`src/rtl/serial_pal_n.sv`:
```
// Serial-to-parallel converter: shifts one bit per enabled clock into a WIDTH-bit word,
// then holds each complete word under a valid/ready handshake and flags overrun.
//
// state | meaning
// EMPTY | out holds no unconsumed word (valid=0)
// FULL  | out holds an unconsumed word (valid=1)
module serial_pal_n #(
   parameter int WIDTH     = 8,
   parameter bit MSB_FIRST = 1'b1
) (
   input  logic                     clk,
   input  logic                     reset,
   input  logic                     en,
   input  logic                     in,
   input  logic                     clr,
   input  logic                     ready,
   output logic [WIDTH-1:0]         shift,
   output logic [WIDTH-1:0]         out,
   output logic                     valid,
   output logic                     overrun,
   output logic [$clog2(WIDTH)-1:0] bit_cnt
);

   localparam int CW = $clog2(WIDTH);
   localparam logic [CW-1:0] LAST = CW'(WIDTH - 1);

   typedef enum logic {
      EMPTY = 1'b0,
      FULL  = 1'b1
   } state_t;

   state_t           state;
   logic [WIDTH-1:0] shift_nxt;
   logic             done;

   generate
      if (MSB_FIRST) begin : g_msb
         assign shift_nxt = {shift[WIDTH-2:0], in};
      end else begin : g_lsb
         assign shift_nxt = {in, shift[WIDTH-1:1]};
      end
   endgenerate

   // The word completes on the edge that samples its last bit, so out takes shift_nxt.
   assign done  = en && (bit_cnt == LAST);
   assign valid = (state == FULL);

   always_ff @(posedge clk or posedge reset) begin
      if (reset) begin
         state   <= EMPTY;
         shift   <= '0;
         out     <= '0;
         overrun <= 1'b0;
         bit_cnt <= '0;
      end else if (clr) begin
         state   <= EMPTY;
         shift   <= '0;
         overrun <= 1'b0;
         bit_cnt <= '0;
      end else begin
         if (en) begin
            shift   <= shift_nxt;
            bit_cnt <= done ? '0 : bit_cnt + 1'b1;
         end
         case (state)
            EMPTY: begin
               if (done) begin
                  out   <= shift_nxt;
                  state <= FULL;
               end
            end
            FULL: begin
               if (done) begin
                  out <= shift_nxt;
                  if (!ready)
                     overrun <= 1'b1;
               end else if (ready) begin
                  state <= EMPTY;
               end
            end
            default: state <= EMPTY;
         endcase
      end
   end

endmodule
```
`config.mk`:
```
export PLATFORM = asap7
export DESIGN_NAME = serial_pal_n
export DESIGN_NICKNAME = d
export VERILOG_FILES = /design/src/rtl/serial_pal_n.sv
export SDC_FILE = /design/constraint.sdc
export NUM_CORES = 1
export LEC_CHECK = 0
export ABC_CLOCK_PERIOD_IN_PS = 270
export BUFFER_PORTS_ARGS = -buffer_cell BUFx2_ASAP7_75t_R
export CAP_MARGIN = 20
export CORE_MARGIN = 1
export CORE_UTILIZATION = 40
export CORNER = WC
export DETAILED_ROUTE_END_ITERATION = 12
export PLACE_DENSITY = 0.65
export SETUP_SLACK_MARGIN = 30.0
export SLEW_MARGIN = 20
export SYNTH_ARGS = -nofsm -noshare
export SYNTH_HDL_FRONTEND = slang
export SYNTH_SLANG_ARGS = --single-unit
```
`constraint.sdc`:
```
# times in ps, capacitances in fF
create_clock -name clk -period 270 [get_ports clk]
set_input_delay 13.5 -clock clk [delete_from_list [all_inputs] [get_ports clk]]
set_output_delay 13.5 -clock clk [all_outputs]
set_load 1 [all_outputs]
```
==> results of run 1 <==
[routing by layer]
| layer | share of wire | routed length (um) |
|---|---|---|
| M3 | 0.50 | 148 |
| M6 | 0 | 0 |
| M4 | 0.074 | 22 |
| M2 | 0.36 | 107 |
| M7 | 0 | 0 |
| M5 | 0.057 | 17 |
[layout make-up]
type	instances	area, um2
clock buffers	4	0.2916
flip-flops and latches	21	7.961
well taps	44	1.283
repair buffers	67	5.715
fillers	198	14.39
tie cells	21	0.9185
multi-input cells	46	5.147
inverters	24	1.181
[power by group through the flow]
stage | Combinational, mW | Sequential [mW] | Clock, mW
after floorplan | 0.0184 | 0.0499 | 0
after global placement | 0.0220 | 0.0501 | 0
after detailed placement | 0.0222 | 0.0501 | 0
after CTS | 0.0310 | 0.0483 | 0.0339
after global routing | 0.0342 | 0.0485 | 0.0359
final | 0.0324 | 0.0484 | 0.0334
[final timing paths]
| kind | startpoint | end | slack [ps] |
|---|---|---|---|
| worst max-delay path | bit_cnt[2] | overrun | -20 |
| worst min-delay path | en | shift[5] | 5 |
| worst max register to register | bit_cnt[2] | overrun | -20 |
| worst min register to register | valid | overrun | 115 |
| max in group asynchronous | reset | shift[7] | 212 |
| min in group asynchronous | reset | valid | 16 |
[logic make-up (layout without fill, tap and decap cells)]
family          Yosys count  after routing  synth area share
simple gates             25             25            0.1704
flops                    21             21            0.5112
other cells               1             21          0.002809
compound gates           20             20            0.1498
buf+inv                  38             95            0.1554
xor+xnor                  1              1           0.01030
[metrics by stage]
stage                     hold slack (ps)  TNS (ps)    util
after floorplan                     3.136    -30.26       -
after global placement              38.59    -17.61  0.5150
after detailed placement            39.90    -27.81  0.5150
after CTS                           5.369    -148.3  0.5822
after global routing                2.057    -261.9  0.6099
final                               5.274    -153.2  0.6099
[worst max-delay path, cell delays in order, from the launching register on]
cell and delay [ps]:
DFFASRHQNx1_ASAP7_75t_R 109, OR2x2_ASAP7_75t_R 58, OR4x1_ASAP7_75t_R 75, OAI22x1_ASAP7_75t_R 25
[what timing repair did]
item / in CTS / in global routing
hold endpoints to repair: 24 / 0
pin swaps: 1 / 4
hold buffers: 7 / 0
setup endpoints to repair: 24 / 34
cloned: 1 / 0
resized for setup: 22 / 12
setup buffers: 13 / 11
[sequential cells by signal, summed over array words and instances (netlist names)]
register,cells
shift,8
valid,1
overrun,1
bit_cnt,3
out,8
[cell usage in the layout (no fill, tap or decap)]
master	n
XNOR2x2_ASAP7_75t_R	1
OR5x1_ASAP7_75t_R	8
OR3x1_ASAP7_75t_R	1
AO21x1_ASAP7_75t_R	1
DFFASRHQNx1_ASAP7_75t_R	21
AO31x2_ASAP7_75t_R	1
BUFx6f_ASAP7_75t_R	7
OR4x1_ASAP7_75t_R	2
NAND2x1_ASAP7_75t_R	8
AND5x2_ASAP7_75t_R	1
INVx5_ASAP7_75t_R	1
OA21x2_ASAP7_75t_R	8
BUFx3_ASAP7_75t_R	22
INVx1_ASAP7_75t_R	18
AND3x1_ASAP7_75t_R	2
OR2x2_ASAP7_75t_R	2
OA211x2_ASAP7_75t_R	8
OAI21x1_ASAP7_75t_R	1
AND2x2_ASAP7_75t_R	1
TIEHIx1_ASAP7_75t_R	21
INVx2_ASAP7_75t_R	5
OAI22x1_ASAP7_75t_R	1
BUFx2_ASAP7_75t_R	42
==> insert_results.sql, run 1 <==
INSERT INTO impl_metrics (metric_group, metric, value, unit) VALUES
('routing', 'drtPass1Iterations', '2', ''),
('sta', 'setup-violations-final', '14', ''),
('floorplan', 'initial_utilization', '0.4221', ''),
('flow_run', 'count_of_maximum_capacitance_violations', '0', ''),
('routing', 'ant_nets', '0', ''),
('cts', 'clkSlewWorstSetupHoldPaths', '55', 'ps'),
('place', 'dp_slack', '-17.20', 'ps'),
('cts', 'cts_max_level', '1', ''),
('logic_synthesis', 'yosys.cell_types.count', '23', ''),
('routing', 'routed_wl', '296', 'um'),
('sta', 'clock.fmax', '3.452', 'GHz'),
('cts', 'cts.sink_count', '21', ''),
('routing', 'routed_wire_length_per_instance', '1.304', 'um'),
('floorplan', 'fp.dieH', '8.239', 'um'),
('global_routing', 'grt_max_degree', '22', ''),
('routing', 'total_via_count_in_the_routed_design', '1189', ''),
('floorplan', 'placementRows', '22', ''),
('critical_path', 'worst_setup_path_end_kind', 'flop', ''),
('critical_path', 'setup.worst_path.class', 'flop to flop', ''),
('place', 'hpwl', '203.3', 'um'),
('status', 'status', 'finished, violations left', ''),
('global_routing', 'grt-ovfl-total', '0', ''),
('sta', 'setup_slack', '-19.71', 'ps'),
('power_and_ir_drop', 'ir_worst_vdd', '1.947', 'mV'),
('routing', 'drc', '0', ''),
('sta', 'post_layout_minimum_cycle_time', '289.7', 'ps'),
('cells_and_area', 'area.growth.synth_to_final', '44.48', '%'),
('logic_synthesis', 'synthesis.instances', '106', ''),
('power_and_ir_drop', 'cell_internal_pwr', '75.36', 'uW'),
('power_and_ir_drop', 'comb_power_share', '0.284', ''),
('cells_and_area', 'fin_cells', '227', ''),
('logic_synthesis', 'dominant_cells_by_area_after_synthesis', 'DFFASRHQNx1_ASAP7_75t_R, OA211x2_ASAP7_75t_R, OR5x1_ASAP7_75t_R', ''),
('logic_synthesis', 'asyncSetResetFlopFracSynth', '1.000', ''),
('global_routing', 'groute.layer.m4.usage', '0.02027', ''),
('power_and_ir_drop', 'power.density_cell_area', '5077', 'nW/um2'),
('logic_synthesis', 'yosys_register_bits', '21', ''),
('critical_path', 'critPathArrivalTime', '336', 'ps'),
('sta', 'maxSlewViolCount', '0', ''),
('sta', 'setup_repair_after_global_routing_missed_its_margin', 'yes', ''),
('logic_synthesis', 'yosysTopAreaCellShare', '0.5112', ''),
('cts', 'clk-insertion-delay-late', '69', 'ps'),
('sta', 'final_min_period_over_clock_period', '1.073', ''),
('global_routing', 'global_route.usage.m2', '0.1170', ''),
('power_and_ir_drop', 'net-switching-power', '38.57', 'uW'),
('cts', 'cts_made_buffers', '3', ''),
('logic_synthesis', 'syn-cell-area', '15.57', 'um2'),
('logic_synthesis', 'synth_common_cells', 'DFFASRHQNx1_ASAP7_75t_R, INVx1_ASAP7_75t_R, BUFx2_ASAP7_75t_R', ''),
('cells_and_area', 'diodes', '0', ''),
('min_path', 'hold_depth', '2', ''),
('cells_and_area', 'drive_above_1_share', '0.5410', ''),
('critical_path', 'required_time_of_the_critical_path', '317', 'ps'),
('logic_synthesis', 'synth_ff_type', 'DFFASRHQNx1_ASAP7_75t_R', ''),
('cts', 'max-clock-path-buffers', '2', ''),
('logic_synthesis', 'yosysTopAreaCell', 'DFFASRHQNx1_ASAP7_75t_R', ''),
('floorplan', 'area_enclosed_by_the_die_boundary', '67.88', 'um2'),
('logic_synthesis', 'post_synth.cell_area_avg', '0.1469', 'um2'),
('power_and_ir_drop', 'total_power', '114.2', 'uW'),
('cts', 'clock_tree_from_tritoncts', 'built', ''),
('power_and_ir_drop', 'sequentialPowerShare', '0.423', ''),
('routing', 'viasPerCell', '5.238', ''),
('sta', 'clock-skew-final', '5.735', 'ps'),
('global_routing', 'grt-busiest-layer', 'M2', ''),
('min_path', 'min_path_type', 'primary input to flop', ''),
('global_routing', 'grt_pass1_wl', '481', 'um'),
('floorplan', 'floorplan.io_pins', '27', ''),
('global_routing', 'grt_pass1_vias', '1127', ''),
('status', 'violations', 'setup timing', ''),
('logic_synthesis', 'ys_seq_area_frac', '0.5112', ''),
('floorplan', 'floorplan.core_area', '36.89', 'um2'),
('power_and_ir_drop', 'power_frac_clock', '0.293', ''),
('power_and_ir_drop', 'switching_share', '0.3377', '');
Power figures use the tool's default switching activity.
==> run 2, diff against run 1 <==
SETUP_SLACK_MARGIN = default   (was 30.0)
==> run 2 against run 1 <==
Against the previous run:
- the flow still finishes with violations (setup timing)
- sequential power barely moved
- hold slack improved by 4.8 ps
- wire length fell by 3.4%
- cell count down 7.0%
- non-clock buffer count fell by 16
- worst setup slack worse by 0.38 ps
- die area is the same
- core utilization down 3.9 points
- global-route usage down 0.21 points
- combinational power decreased by 11%
- clock power is 31% higher
- final area is 6.4% lower
- critical path type unchanged
- critical endpoint unchanged
==> insert_results.sql, run 2 (synthesized netlist as in run 1, its figures left out) <==
INSERT INTO impl_metrics (metric_group, metric, value, unit) VALUES
('min_path', 'min_path_type', 'primary input to flop', ''),
('flow_run', 'count_of_maximum_capacitance_violations', '0', ''),
('cells_and_area', 'diodes', '0', ''),
('critical_path', 'critical_path.max_fanout', '9', ''),
('global_routing', 'grt_pass1_vias', '1069', ''),
('cells_and_area', 'registers_with_the_most_flip_flops', 'out: 8 flops, shift: 8 flops, bit_cnt: 3 flops', ''),
('floorplan', 'floorplan.core_area', '36.89', 'um2'),
('place', 'place.gp.congestion', '0.4703', ''),
('cells_and_area', 'area.growth.synth_to_final', '35.30', '%'),
('sta', 'timing.slew.headroom', '0.5577', ''),
('power_and_ir_drop', 'total_power', '121.0', 'uW'),
('cells_and_area', 'most-common-layout-cells', 'BUFx2_ASAP7_75t_R, DFFASRHQNx1_ASAP7_75t_R, TIEHIx1_ASAP7_75t_R, INVx1_ASAP7_75t_R', ''),
('sta', 'fin_setup_tns', '-182.1', 'ps'),
('critical_path', 'critPathArrivalTime', '339', 'ps'),
('cts', 'cts_made_buffers', '3', ''),
('cts', 'cts.sink_count', '21', ''),
('cells_and_area', 'fin_cells', '211', ''),
('sta', 'maxSlewViolCount', '0', ''),
('power_and_ir_drop', 'power.density_cell_area', '5742', 'nW/um2'),
('sta', 'setup_repair_after_global_routing_missed_its_margin', 'yes', ''),
('cells_and_area', 'num-nets-final', '174', ''),
('place', 'count_of_input_and_output_buffers', '26', ''),
('floorplan', 'initial_utilization', '0.4221', ''),
('routing', 'viasPerCell', '5.360', ''),
('cells_and_area', 'utilization', '0.5711', ''),
('global_routing', 'grt_use_total', '0.05407', ''),
('sta', 'clock-skew-final', '6.977', 'ps'),
('routing', 'ant_nets', '0', ''),
('place', 'numPlacedInstances', '191', ''),
('sta', 'whs', '10.06', 'ps'),
('critical_path', 'worst_setup_start_kind', 'flop', ''),
('cts', 'max-clock-path-buffers', '2', ''),
('global_routing', 'grt_max_degree', '22', ''),
('sta', 'report.final.hold_viol_count', '0', ''),
('place', 'hpwl', '204.2', 'um'),
('cts', 'cts_max_level', '1', ''),
('sta', 'final_min_period_over_clock_period', '1.074', ''),
('critical_path', 'worst_setup_path_end_kind', 'flop', ''),
('sta', 'worst_pin_slew', '141.5', 'ps'),
('cts', 'clk-insertion-delay-late', '71', 'ps'),
('global_routing', 'grt_pass1_wl', '470', 'um'),
('floorplan', 'floorplan.io_pins', '27', ''),
('floorplan', 'chipWidth', '8.239', 'um'),
('sta', 'clock.fmax', '3.447', 'GHz'),
('power_and_ir_drop', 'ir_worst_vdd', '2.151', 'mV'),
('sta', 'post_layout_minimum_cycle_time', '290.1', 'ps'),
('routing', 'routed_wl', '286', 'um'),
('routing', 'routed_wire_length_per_instance', '1.355', 'um'),
('power_and_ir_drop', 'power.leakage', '230.2', 'nW'),
('routing', 'detailedRoute.firstIterationViolations', '24', ''),
('sta', 'setup_slack', '-20.09', 'ps'),
('sta', 'setup-violations-final', '14', ''),
('cells_and_area', 'drive_above_1_share', '0.4850', ''),
('status', 'violations', 'setup timing', ''),
('status', 'status', 'finished, violations left', ''),
('floorplan', 'placementRows', '22', ''),
('routing', 'drtPass1Iterations', '4', ''),
('cells_and_area', 'layout_commonest_cell', 'BUFx2_ASAP7_75t_R', ''),
('routing', 'drc', '0', ''),
('global_routing', 'grt-ovfl-total', '0', ''),
('critical_path', 'required_time_of_the_critical_path', '319', 'ps'),
('critical_path', 'setup.worst_path.class', 'flop to flop', ''),
('routing', 'total_via_count_in_the_routed_design', '1131', ''),
('floorplan', 'area_enclosed_by_the_die_boundary', '67.88', 'um2'),
('cts', 'clock_tree_from_tritoncts', 'built', ''),
('floorplan', 'fp.dieH', '8.239', 'um'),
('cells_and_area', 'fillers', '223', ''),
('cts', 'cts_root_buffer', 'BUFx2_ASAP7_75t_R', ''),
('cts', 'clkSlewWorstSetupHoldPaths', '58', 'ps');
[run 2: cell count changes in the layout (fill, tap and decap cells not counted)]
cell	previous run	this run
BUFx10_ASAP7_75t_R	0	1
BUFx2_ASAP7_75t_R	42	46
BUFx3_ASAP7_75t_R	22	2
BUFx6f_ASAP7_75t_R	7	6
INVx1_ASAP7_75t_R	18	20
INVx2_ASAP7_75t_R	5	3
[run 2: layout make-up]
cell class	instances	area, um2	area share
well taps	44	1.283	0.06090
tie cells	21	0.9185	0.04360
clock buffers	4	0.4228	0.02007
flip-flops and latches	21	7.961	0.3779
repair buffers	51	4.184	0.1986
inverters	24	1.152	0.05467
multi-input cells	46	5.147	0.2443
[run 2: routing by layer]
metal,up-vias,wire length (um),track usage
M4,22,17,0.01966
M5,0,17,0.02964
M6,0,0,0
M3,41,138,0.09995
M2,625,113,0.1182
M1,443,-,-
M7,-,0,0
[run 2: final timing paths]
path                            start  depth (start not counted)  slack [ps]        to
max                        bit_cnt[2]                          3         -20   overrun
min                                in                          3          10  shift[0]
max reg2reg                bit_cnt[2]                          3         -20   overrun
min reg2reg                   overrun                          1          83   overrun
max in group asynchronous       reset                          4         213  shift[2]
min in group asynchronous       reset                          4          14    out[7]
[run 2: what timing repair did]
item / in CTS / in global routing
setup buffers: 1 / 8
hold buffers: 7 / 0
cloned: 0 / 0
endpoints found under the setup margin: 14 / 23
endpoints found under the hold margin: 24 / 0
gates resized for setup: 8 / 6
pin swaps: 1 / 2
[run 2: per-stage QoR]
step	instance area, um2	setup slack [ps]
floorplan	16.46	-9.488
global placement	19.00	-14.17
detailed placement	19.00	-18.76
CTS	20.25	-19.64
global route	21.07	-29.42
finish	21.07	-20.09
[run 2: report_power, final]
part	switching, mW	internal (mW)	total, mW
clock	0.0226	0.0212	0.0438
combinational	0.0145	0.0142	0.0289
sequential	0.00164	0.0466	0.0483
[run 2: critical path, cell delays in order (launching register included)]
cell and delay [ps]:
DFFASRHQNx1_ASAP7_75t_R 110, OR2x2_ASAP7_75t_R 58, OR4x1_ASAP7_75t_R 76, OAI22x1_ASAP7_75t_R 25
